$ cat config.mk
export PLATFORM = asap7
export DESIGN_NAME = bus_cycle_ctrl
export DESIGN_NICKNAME = d
export VERILOG_FILES = /design/src/rtl/bus_cycle_ctrl.sv
export SDC_FILE = /design/constraint.sdc
export NUM_CORES = 1
export LEC_CHECK = 0
export BUFFER_PORTS_ARGS = -buffer_cell BUFx3_ASAP7_75t_R
export CORE_MARGIN = 1
export CORE_UTILIZATION = 50
export CORNER = BC
export DETAILED_ROUTE_END_ITERATION = 6
export PLACE_DENSITY = 0.82
export SYNTH_ARGS = -nofsm -noshare
export SYNTH_HDL_FRONTEND = slang
export SYNTH_SLANG_ARGS = --single-unit
$ cat constraint.sdc
# times in ps, capacitances in fF
create_clock -name phi1 -period 323 [get_ports phi1]
set_input_delay 64.6 -clock phi1 [delete_from_list [all_inputs] [get_ports phi1]]
set_output_delay 64.6 -clock phi1 [all_outputs]
set_load 1 [all_outputs]
$ cat src/rtl/bus_cycle_ctrl.sv
// 8085 machine-cycle sequencer: drives T1/T2/TW/T3..T6, wait states, HOLD/HLDA and HALT.
// Optional wait-state timeout is compiled in with `define WAIT_TIMEOUT_EN.
module bus_cycle_ctrl #(
  parameter int unsigned MAX_WAIT   = 15,
  parameter int unsigned WAIT_CNT_W = 4
) (
  input  logic        phi1,
  input  logic        reset,
  input  logic        cyc_req,
  input  logic [2:0]  cyc_type,
  input  logic        cyc_long,
  input  logic [15:0] cyc_addr,
  input  logic [7:0]  cyc_wdata,
  input  logic [7:0]  ad_in,
  input  logic        ready,
  input  logic        hold,
  input  logic        wake,
  output logic        cyc_ack,
  output logic        cyc_done,
  output logic [7:0]  cyc_rdata,
  output logic        bus_err,
  output logic        ALE,
  output logic        RDn,
  output logic        WRn,
  output logic        IOMn,
  output logic        S1,
  output logic        S0,
  output logic [7:0]  ad_out,
  output logic [7:0]  a_hi,
  output logic        ad_oe,
  output logic        bus_oe,
  output logic        hlda,
  output logic        halted
);

  localparam logic [2:0] TyFetch = 3'd0;
  localparam logic [2:0] TyMemRd = 3'd1;
  localparam logic [2:0] TyMemWr = 3'd2;
  localparam logic [2:0] TyIoRd  = 3'd3;
  localparam logic [2:0] TyIoWr  = 3'd4;
  localparam logic [2:0] TyHalt  = 3'd5;

  if ((2 ** WAIT_CNT_W) <= MAX_WAIT) begin : g_bad_param
    $error("WAIT_CNT_W too narrow to count MAX_WAIT");
  end

  typedef enum logic [3:0] {
    StIdle, StT1, StT2, StTw, StT3, StT4, StT5, StT6, StHalt, StHold
  } state_e;

  state_e     state_q, state_d;
  logic [2:0] type_q, type_d;
  logic       long_q, long_d;
  logic [7:0] wdata_q, wdata_d;
  logic       from_halt_q, from_halt_d;
  logic       is_final, timeout, done_d;
  logic       rd_d, wr_d, rd_q, in_cyc_d, strobe_d;
  logic [7:0] ad_out_d, a_hi_d;

`ifdef WAIT_TIMEOUT_EN
  logic [WAIT_CNT_W-1:0] wcnt_q, wcnt_d;
  logic                  err_q;

  assign timeout = (wcnt_q == WAIT_CNT_W'(MAX_WAIT));
  assign bus_err = err_q;

  always_comb begin
    wcnt_d = wcnt_q;
    if (state_d == StT1) begin
      wcnt_d = '0;
    end else if (state_d == StTw) begin
      wcnt_d = wcnt_q + WAIT_CNT_W'(1);
    end
  end

  always_ff @(posedge phi1 or posedge reset) begin
    if (reset) begin
      wcnt_q <= '0;
      err_q  <= 1'b0;
    end else begin
      wcnt_q <= wcnt_d;
      if ((state_q == StT2 || state_q == StTw) && !ready && timeout) begin
        err_q <= 1'b1;
      end
    end
  end
`else
  assign timeout = 1'b0;
  assign bus_err = 1'b0;
`endif

  // Next state; attributes of a cycle are latched only on the edge that enters T1.
  always_comb begin
    state_d     = state_q;
    type_d      = type_q;
    long_d      = long_q;
    wdata_d     = wdata_q;
    from_halt_d = from_halt_q;
    done_d      = 1'b0;
    is_final    = (state_q == StT3 && type_q != TyFetch) ||
                  (state_q == StT4 && !long_q) || (state_q == StT6);
    if (state_q == StIdle || is_final) begin
      done_d = is_final;
      if (hold) begin
        state_d     = StHold;
        from_halt_d = 1'b0;
      end else if (cyc_req && cyc_type <= TyHalt) begin
        state_d = StT1;
        type_d  = cyc_type;
        long_d  = cyc_long;
        wdata_d = cyc_wdata;
      end else begin
        state_d = StIdle;
      end
    end else begin
      case (state_q)
        StT1:       state_d = (type_q == TyHalt) ? StHalt : StT2;
        StT2, StTw: state_d = (ready || timeout) ? StT3 : StTw;
        StT3:       state_d = StT4;
        StT4:       state_d = StT5;
        StT5:       state_d = StT6;
        StHalt: begin
          if (hold) begin
            state_d     = StHold;
            from_halt_d = 1'b1;
          end else if (wake) begin
            state_d = StIdle;
            done_d  = 1'b1;
          end
        end
        StHold:     if (!hold) state_d = from_halt_q ? StHalt : StIdle;
        default:    state_d = StIdle;
      endcase
    end
  end

  // Pin values for the state being entered, so every output comes straight from a flop.
  always_comb begin
    rd_d     = type_d inside {TyFetch, TyMemRd, TyIoRd};
    wr_d     = type_d inside {TyMemWr, TyIoWr};
    rd_q     = type_q inside {TyFetch, TyMemRd, TyIoRd};
    in_cyc_d = state_d inside {StT1, StT2, StTw, StT3, StT4, StT5, StT6};
    strobe_d = state_d inside {StT2, StTw, StT3};
    ad_out_d = ad_out;
    a_hi_d   = a_hi;
    if (state_d == StT1) begin
      ad_out_d = cyc_addr[7:0];
      a_hi_d   = cyc_addr[15:8];
    end else if (strobe_d && wr_d) begin
      ad_out_d = wdata_d;
    end
  end

  always_ff @(posedge phi1 or posedge reset) begin
    if (reset) begin
      state_q     <= StIdle;
      type_q      <= '0;
      long_q      <= 1'b0;
      wdata_q     <= '0;
      from_halt_q <= 1'b0;
      cyc_ack     <= 1'b0;
      cyc_done    <= 1'b0;
      cyc_rdata   <= '0;
      ALE         <= 1'b0;
      RDn         <= 1'b1;
      WRn         <= 1'b1;
      IOMn        <= 1'b0;
      S1          <= 1'b0;
      S0          <= 1'b0;
      ad_out      <= '0;
      a_hi        <= '0;
      ad_oe       <= 1'b0;
      bus_oe      <= 1'b1;
      hlda        <= 1'b0;
      halted      <= 1'b0;
    end else begin
      state_q     <= state_d;
      type_q      <= type_d;
      long_q      <= long_d;
      wdata_q     <= wdata_d;
      from_halt_q <= from_halt_d;
      cyc_ack     <= (state_d == StT1);
      cyc_done    <= done_d;
      ALE         <= (state_d == StT1);
      RDn         <= !(strobe_d && rd_d);
      WRn         <= !(strobe_d && wr_d);
      IOMn        <= in_cyc_d && (type_d == TyIoRd || type_d == TyIoWr);
      S1          <= in_cyc_d && (type_d inside {TyFetch, TyMemRd, TyIoRd});
      S0          <= in_cyc_d && (type_d inside {TyFetch, TyMemWr, TyIoWr});
      ad_out      <= ad_out_d;
      a_hi        <= a_hi_d;
      ad_oe       <= (state_d == StT1) || (strobe_d && wr_d);
      bus_oe      <= (state_d != StHold);
      hlda        <= (state_d == StHold);
      halted      <= (state_d == StHalt);
      if (state_q == StT3 && rd_q) begin
        cyc_rdata <= ad_in;
      end
    end
  end

endmodule

==> results of run 1 <==
logic make-up after synthesis:
kind of cell	share of synthesized area
buf+inv	0.112
simple gates	0.169
compound gates	0.201
flops	0.512
other cells	0.00227
xor+xnor	0.00416
state kept, by name, indices dropped and copies added (netlist names), 3 cells and up:
| register | cells |
|---|---|
| ad_out | 8 |
| type_q | 3 |
| state_q | 4 |
| a_hi | 8 |
| cyc_rdata | 8 |
| wdata_q | 8 |
power by group through the flow:
stage	Combinational, µW	Sequential (µW)	Clock [µW]
3_3_place_gp	620	498	0
5_1_grt	656	500	144
3_5_place_dp	626	499	0
4_1_cts	628	492	137
6_report	626	491	136
2_1_floorplan	511	469	0
path summary, 6_finish.rpt:
| kind | to | depth (start not counted) |
|---|---|---|
| worst max-delay path | ad_out[5]$_DFFE_PP0P_ | 8 |
| worst min-delay path | ad_out[4]$_DFFE_PP0P_ | 2 |
| worst max register to register | ad_out[5]$_DFFE_PP0P_ | 8 |
| worst min register to register | cyc_rdata[2]$_DFFE_PP0P_ | 2 |
| max in group asynchronous | ad_out[0]$_DFFE_PP0P_ | 3 |
| min in group asynchronous | cyc_rdata[4]$_DFFE_PP0P_ | 2 |
Yosys cell counts (3+ instances only):
cell,count,share of area
BUFx3,3,0.0068
AND2x2,6,0.014
AO21x1,10,0.023
AO32x1,8,0.024
DFFASRHQNx1,52,0.51
INVx1,54,0.061
OA211x2,5,0.015
BUFx6f,4,0.015
AND4x1,3,0.0079
INVx2,3,0.0045
AOI21x1,9,0.027
NAND2x1,31,0.070
BUFx2,10,0.019
AND3x1,13,0.030
OR3x1,9,0.020
OA21x2,31,0.082
critical path: stages, from the launching register on:
cell and delay [ps]:
DFFASRHQNx1 67, INVx1 21, OR4x1 27, OA211x2 42
OR5x1 37, AND4x1 23, BUFx3 26, AOI21x1 10
AO32x1 20
final cells by class:
cell class                 count  area, µm²  area share
multi-input combinational    143       14.4       0.294
tap                           64       1.87      0.0380
clock inverter                 1      0.102     0.00208
timing repair buffer          82       7.17       0.146
inverter                      59       2.73      0.0555
clock buffer                   7      0.773      0.0157
tie                           53       2.32      0.0472
sequential                    52       19.7       0.401
metrics by stage:
step	worst slack, ps	power (µW)	hold WS [ps]	cell area [µm²]
final	34.0	1250	29.9	49.1
after global routing	26.2	1300	27.1	49.1
after CTS	36.0	1260	30.1	49.1
after detailed placement	41.3	1130	48.1	48.2
after global placement	45.9	1120	48.4	48.2
after floorplan	86.2	979	46.9	40.8
layer usage:
layer,share of wire,wire length (µm)
M7,0,0
M6,0,0
M5,0.047,34
M4,0.13,92
M3,0.48,344
M2,0.34,245
==> out/metrics.cfg, run 1 <==
[status]
outcome=finished clean

[sta]
finalSetupViolations=0
tns_ps=0
rsz0062_at_grt=no
period_share=0.895
max-slew-margin-rel=0.607
hold_viol=0
drv_slew=0
finalCriticalPeriod_ps=289
skew_ps=4.58
worst-slew-pin-transition_ps=126
max_freq_mhz=3460

[grt]
busiest_layer=M2
grt_pass1_wl_um=1170
grt_max_degree=23
grt_use_m3=0.152
grtUsageTotal=0.0797
grt_overflow=0
grtUsagem2=0.171
grt_pass1_vias=2590
grt_use_m4=0.0385

[clocking]
cts.clk_slew.worst_paths_ps=36
postCtsHoldBufs=0
cts_root_buf=BUFx2
clock_latency_ps=42
postCtsSetupRepairBufs=0
cts.path.max_buffers=2
htreeDepth=2
cts_resized=0
cts_made_buffers=5
cts_tree=done
cts_sinks=52

[setup_path]
worstPathMaxFanout=15
r2r_start=state_q[3]$_DFF_PP0_
arrival_ps=318
critPathLaunch=state_q[3]$_DFF_PP0_
reg2reg_slack_ps=34
critical_path_class=reg -> reg
startpoint_type=flip-flop
crit_required_ps=352
cp-end-kind=flip-flop

[finish]
num_antenna_cells=0
post-route-util=0.650
final_common_cell=BUFx3
layout.nets=438
fillers=405
synthToLayoutAreaGrowth_pct=27.4
layout-drive-gt1-share=0.363
final_cell_mix=82 x BUFx3, 54 x INVx1, 52 x DFFASRHQNx1, 52 x TIEHIx1
post_layout_nonfiller_instances=461

[floorplanning]
rows=32
initial_core_util=0.510
die_y_um=10.8
design.core.area_um2=75.6
die-area_um2=116
die_x_um=10.8
pin_count=79

[detailed_routing]
viasPerCell=5.92
post-route-drc-count=0
wl_per_cell_um=1.55
drtPass1Iterations=3
totalWireLength_um=716
ant_nets=0
dr_total_vias=2731
first_iter_violations=45

[placed_design]
dp.cells=453
place.gp.congestion=0.610
dp_hpwl_um=570
portBuffers=77

[pwr]
power_frac_clock=0.109
p_switching_uw=453
p_leak_uw=0.0244
p_seq_frac=0.392
vdd_ir_drop_max_uv=5630
internal_power_uw=801
powerDensity_nw_per_um2=25500
p_sw_frac=0.361
pwr-share-comb=0.499

[flow_run]
maxCapViolCount=0

[logic_synthesis]
async_flop_share=1.00
seq_area_frac_synth=0.512
synth_cells=273
synth_warnings=1
synth_cell_types=33
ys.flop_type=DFFASRHQNx1
syn_area_um2=38.5
avgSynthCellArea_um2=0.141
ys_seq_elements=52

[hold_path]
hold_path_class=in -> reg
min_from=cyc_addr[4]

No activity file was read; power rests on OpenSTA's default activity.
==> inputs of run 2 (changes only) <==
--- a/config.mk
+++ b/config.mk
@@ -6,11 +6,13 @@
 export NUM_CORES = 1
 export LEC_CHECK = 0
 export BUFFER_PORTS_ARGS = -buffer_cell BUFx3_ASAP7_75t_R
+export CELL_PAD_IN_SITES_DETAIL_PLACEMENT = 0
+export CELL_PAD_IN_SITES_GLOBAL_PLACEMENT = 1
 export CORE_MARGIN = 1
-export CORE_UTILIZATION = 50
+export CORE_UTILIZATION = 40
 export CORNER = BC
 export DETAILED_ROUTE_END_ITERATION = 6
-export PLACE_DENSITY = 0.82
+export PLACE_DENSITY = 0.83
 export SYNTH_ARGS = -nofsm -noshare
 export SYNTH_HDL_FRONTEND = slang
 export SYNTH_SLANG_ARGS = --single-unit
==> run 2 against run 1 <==
Worst hold slack improved by 0.82 ps; combinational power increased by 1%; non-clock buffer count is 1 higher; sequential cell count stayed put; routed wire length grew 3.6%; sequential share of layout area shrank 0.15 points; first-iteration DRC count is 27% higher; global-route usage decreased by 1.3 points; largest cell class unchanged.
==> out/metrics.cfg, run 2 (synthesized netlist as in run 1, its figures left out) <==
[finish]
fillers=529
layout-drive-gt1-share=0.363
num_antenna_cells=0
layout.nets=439
final_common_cell=BUFx3
final_cell_mix=82 x BUFx3, 54 x INVx1, 52 x DFFASRHQNx1, 52 x TIEHIx1
post-route-util=0.519
synthToLayoutAreaGrowth_pct=27.9

[grt]
grt_use_m3=0.127
grt_use_m4=0.0300
grt_overflow=0
grt_max_degree=24
grtUsageTotal=0.0669
busiest_layer=M2
grt_pass1_wl_um=1190
grtUsagem2=0.144
grt_pass1_vias=2666

[pwr]
p_leak_uw=0.0244
vdd_ir_drop_max_uv=4860
powerDensity_nw_per_um2=25200

[detailed_routing]
ant_nets=0
drt-m2-wl_um=268
drtPass1Iterations=3
dr_total_vias=2743
viasPerCell=5.85
dr_wl_m4_um=81
first_iter_violations=57
post-route-drc-count=0
totalWireLength_um=742
wl_per_cell_um=1.58
routed-wl-m3_um=343

[setup_path]
crit_required_ps=362
critical_path_class=reg -> reg
startpoint_type=flip-flop
worstPathMaxFanout=14
arrival_ps=320
cp-end-kind=flip-flop

[status]
outcome=finished clean

[hold_path]
hold_path_class=in -> reg

[floorplanning]
die_y_um=11.8
initial_core_util=0.406
die_x_um=11.8
pin_count=79
rows=36
die-area_um2=140
design.core.area_um2=95.0

[sta]
skew_ps=5.34
max_freq_mhz=3560
tns_ps=0
period_share=0.870
drv_slew=0
hold_viol=0
rsz0062_at_grt=no
max-slew-margin-rel=0.498
finalSetupViolations=0
worst-slew-pin-transition_ps=161
finalCriticalPeriod_ps=281

[clocking]
postCtsSetupRepairBufs=0
postCtsHoldBufs=0
cts_made_buffers=5
cts_root_buf=BUFx2
cts_resized=0
cts.path.max_buffers=2
clock_latency_ps=43
cts_sinks=52
htreeDepth=2
cts.clk_slew.worst_paths_ps=34
cts_tree=done

[placed_design]
portBuffers=77
place.gp.congestion=0.537
dp_hpwl_um=578

[flow_run]
maxCapViolCount=0

## run 2: cell count changes in the layout (fill, tap and decap cells not counted)
cell    change
BUFx6f      +1
BUFx8       -1
INVx4       +1
INVx5       -1
## run 2: routing by layer
metal,vias to the layer above,part of all wire
M4,48,0.11
M7,-,0
M3,175,0.46
M2,1447,0.36
M1,1073,-
M5,0,0.066
M6,0,0
## run 2: through the flow
stage / power [µW] / cell area (µm²) / hold WS [ps] / setup slack [ps] / cells
floorplan: 979 / 40.8 / 46.9 / 86.2 / 324
global placement: 1130 / 48.6 / 48.4 / 54.3 / 462
detailed placement: 1130 / 48.6 / 48.1 / 51.6 / 462
CTS: 1250 / 49.3 / 30.4 / 46.4 / 469
finish: 1240 / 49.3 / 30.7 / 41.8 / 469
global route: 1290 / 49.3 / 27.8 / 38.3 / 469
## run 2: worst max-delay path, stage by stage (launching register included)
cell	delay (ps)
DFFASRHQNx1	68
INVx1	22
OR4x1	28
OA211x2	28
BUFx3	21
OA211x2	33
OR3x2	26
AO22x2	22
OA211x2	27
## run 2: power by group
part	switching [µW]	internal, µW	total, µW
Sequential	90.1	400	490
Combinational	287	347	634
Clock	74.9	44.5	119
## run 2: cell type report
class,instances,area [µm²],area share
flip-flops and latches,52,19.7,0.400
tie cells,53,2.32,0.0470
well taps,72,2.10,0.0426
clock inverters,1,0.0875,0.00177
inverters,59,2.73,0.0553
multi-input cells,143,14.4,0.293
clock buffers,6,0.598,0.0121
repair buffers,83,7.32,0.148
## run 2: path summary, 6_finish.rpt
path                                          start                       end  slack [ps]  cells after the start
max in group asynchronous                     reset     ad_out[0]$_DFFE_PP0P_         198                      3
max reg2reg                    state_q[3]$_DFF_PP0_              S1$_DFF_PP0_          42                      8
min reg2reg                cyc_rdata[6]$_DFFE_PP0P_  cyc_rdata[6]$_DFFE_PP0P_          49                      2
min in group asynchronous                     reset      wdata_q[7]$_DFF_PP0_          53                      2
max                            state_q[3]$_DFF_PP0_              S1$_DFF_PP0_          42                      8
min                                     cyc_addr[6]     ad_out[6]$_DFFE_PP0P_          31                      2
==> inputs of run 3 (changes only) <==
--- a/config.mk
+++ b/config.mk
@@ -5,6 +5,7 @@
 export SDC_FILE = /design/constraint.sdc
 export NUM_CORES = 1
 export LEC_CHECK = 0
+export ABC_AREA = 1
 export BUFFER_PORTS_ARGS = -buffer_cell BUFx3_ASAP7_75t_R
 export CELL_PAD_IN_SITES_DETAIL_PLACEMENT = 0
 export CELL_PAD_IN_SITES_GLOBAL_PLACEMENT = 1
@@ -12,7 +13,7 @@
 export CORE_UTILIZATION = 40
 export CORNER = BC
 export DETAILED_ROUTE_END_ITERATION = 6
-export PLACE_DENSITY = 0.83
+export PLACE_DENSITY = 0.82
 export SYNTH_ARGS = -nofsm -noshare
 export SYNTH_HDL_FRONTEND = slang
 export SYNTH_SLANG_ARGS = --single-unit
==> constraint.sdc (replaced) <==
# times in ps, capacitances in fF
create_clock -name phi1 -period 260 [get_ports phi1]
set_input_delay 52 -clock phi1 [delete_from_list [all_inputs] [get_ports phi1]]
set_output_delay 52 -clock phi1 [all_outputs]
set_load 1 [all_outputs]
==> run 3 against run 2 <==
Sequential cell count stayed put; highest routed layer unchanged; critical path type unchanged; synthesized area increased by 11%; cell count rose by 15%; maximum frequency up 11%; combinational power increased by 54%.
==> out/metrics.cfg, run 3 <==
[clocking]
cts_root_buf=BUFx2
clock_latency_ps=43
cts.clk_slew.worst_paths_ps=34
cts_made_buffers=5
htreeDepth=2
cts_tree=done
cts.path.max_buffers=2
cts_sinks=52

[setup_path]
cp-end-kind=flip-flop
crit_required_ps=289
startpoint_type=flip-flop
critPathCapture=IOMn$_DFF_PP0_
critical_path_class=reg -> reg
slowest_stage=DFFASRHQNx1
reg2reg_slack_ps=7
r2r_start=state_q[0]$_DFF_PP0_
arrival_ps=281
worstPathMaxFanout=5
path_cells=BUFx3 > AND2x2 > NAND2x1 > NOR2x1 > NOR2x2 > NAND2x2 > BUFx3 > NAND2x1 > AND4x2 > AOI21x1 > AOI21x1
cp_slowest_stage_delay_ps=57
rr_worst_depth=11
r2r-end=IOMn$_DFF_PP0_
critPathLaunch=state_q[0]$_DFF_PP0_

[logic_synthesis]
ys_top_cells_by_area=DFFASRHQNx1 46%, AO21x1 7.8%, NOR2x1 6.9%
ys.flop_type=DFFASRHQNx1
seq_area_frac_synth=0.460
synth_top_area_share=0.460
synth_warnings=1
yosysMostFrequentCell=INVx1
avgSynthCellArea_um2=0.137
synth_top_cell_by_area=DFFASRHQNx1
ys_seq_elements=52
async_flop_share=1.00
synth_cell_types=26
synth_common_cells=57 x INVx1, 52 x DFFASRHQNx1, 38 x AO21x1, 34 x NOR2x1, 18 x AOI21x1
syn_area_um2=42.8
synth_cells=312

[pwr]
powerDensity_nw_per_um2=28800
vdd_ir_drop_max_uv=7160
p_leak_uw=0.0298

[grt]
grt_pass1_wl_um=1340
grt_pass1_vias=2963
grt_overflow=0
grtUsageTotal=0.0672
grt_max_degree=43

[detailed_routing]
drtPass1Iterations=2
post-route-drc-count=0
viasPerCell=5.51
wl_per_cell_um=1.48
ant_nets=0
first_iter_violations=64
totalWireLength_um=800
dr_total_vias=2976

[floorplanning]
die_y_um=12.3
initial_core_util=0.405
pin_count=79
rows=38
design.core.area_um2=106
die-area_um2=152
die_x_um=12.3

[flow_run]
maxCapViolCount=0

[status]
outcome=finished clean

[sta]
max_freq_mhz=3960
worst-slew-pin-transition_ps=107
holdWs_ps=16.1
finalSetupViolations=0
hold_viol=0
finalCriticalPeriod_ps=253
period_share=0.971
rsz0062_at_grt=yes
drv_slew=0
skew_ps=5.09
max-slew-margin-rel=0.666

[placed_design]
dp.cells=520
dp_hpwl_um=643
place.gp.congestion=0.529
portBuffers=77

[finish]
final_cell_mix=104 x BUFx3, 57 x INVx1, 52 x DFFASRHQNx1, 52 x TIEHIx1, 38 x AO21x1
post_layout_nonfiller_instances=540
fillers=595
final_common_cell=BUFx3
synthToLayoutAreaGrowth_pct=31.9
post-route-util=0.534
layout.nets=505
num_antenna_cells=0
layout-drive-gt1-share=0.351

[hold_path]
hold_path_class=in -> reg

run 3: changes by cell type after synthesis, sizes merged, moves of 9 or more:
| cell | previous run | this run |
|---|---|---|
| OAI21 | 1 | 12 |
| NOR3 | 0 | 9 |
| AOI21 | 9 | 18 |
| NOR2 | 2 | 44 |
| OR3 | 10 | 0 |
| NAND2 | 31 | 21 |
| AO21 | 10 | 38 |
| OA21 | 31 | 3 |
| AND3 | 13 | 1 |
run 3: per-layer routing:
layer / vias to the layer above / wire, µm / track usage
M1: 1216 / - / -
M2: 1579 / 313 / 0.154
M3: 139 / 371 / 0.130
M4: 42 / 78 / 0.0251
M5: 0 / 36 / 0.0230
M6: 0 / 0 / 0
M7: - / 0 / 0
run 3: logic make-up after synthesis:
kind of cell           count (synthesis)  share of synthesized area
buffers and inverters                 79                      0.100
AND/OR/NAND/NOR                      104                      0.260
other                                  2                    0.00204
flip-flops                            52                      0.460
AO/OA/AOI/OAI                         75                      0.177
run 3: final cells by class:
class	count	area (µm²)	area share
Multi-Input combinational cell	180	19.0	0.336
Timing Repair Buffer	108	9.71	0.172
Sequential cell	52	19.7	0.349
Inverter	63	2.84	0.0503
Tie cell	53	2.32	0.0411
Tap cell	76	2.22	0.0392
Clock inverter	1	0.0875	0.00155
Clock buffer	7	0.612	0.0108
run 3: how the worst min path moves through the flow:
stage / start / endpoint / slack [ps] / depth (start not counted)
4_1_cts: wake / cyc_done$_DFF_PP0_ / 15 / 2
3_3_place_gp: from_halt_q$_DFFE_PP0P_ / from_halt_q$_DFFE_PP0P_ / 51 / 2
5_1_grt: wake / cyc_done$_DFF_PP0_ / 13 / 2
3_5_place_dp: from_halt_q$_DFFE_PP0P_ / from_halt_q$_DFFE_PP0P_ / 50 / 2
6_report: wake / cyc_done$_DFF_PP0_ / 16 / 2
2_1_floorplan: from_halt_q$_DFFE_PP0P_ / from_halt_q$_DFFE_PP0P_ / 47 / 2
run 3: power breakdown:
part	total, µW	internal, µW	switching [µW]
registers	504	449	55.1
clock network	146	51.3	94.8
logic	977	456	522
total	1630	956	672
run 3: critical path: cells and delay by family (launching register included):
family / cells / cell delay [ps]
buf+inv: 2 / 41
flops: 1 / 57
simple gates: 7 / 108
compound gates: 2 / 28
run 3: metrics by stage:
step                      cell area (µm²)  worst slack [ps]  setup TNS, ps  total power (µW)
after floorplan                      45.0              15.1              0              1230
after global placement               54.5              4.00              0              1450
after detailed placement             54.5            0.0603              0              1450
after CTS                            55.5              2.51              0              1610
after global routing                 56.5            -0.254         -0.479              1700
final                                56.5              7.50              0              1630
run 3: timing repair:
item                                    in CTS  in global routing
hold buffers                                 0                  0
resized for setup                            0                  5
endpoints found under the setup margin       9                  9
setup buffers                                2                  9
hold endpoints to repair                     0                  0
pin swaps                                    0                  3
cloned                                       1                  0
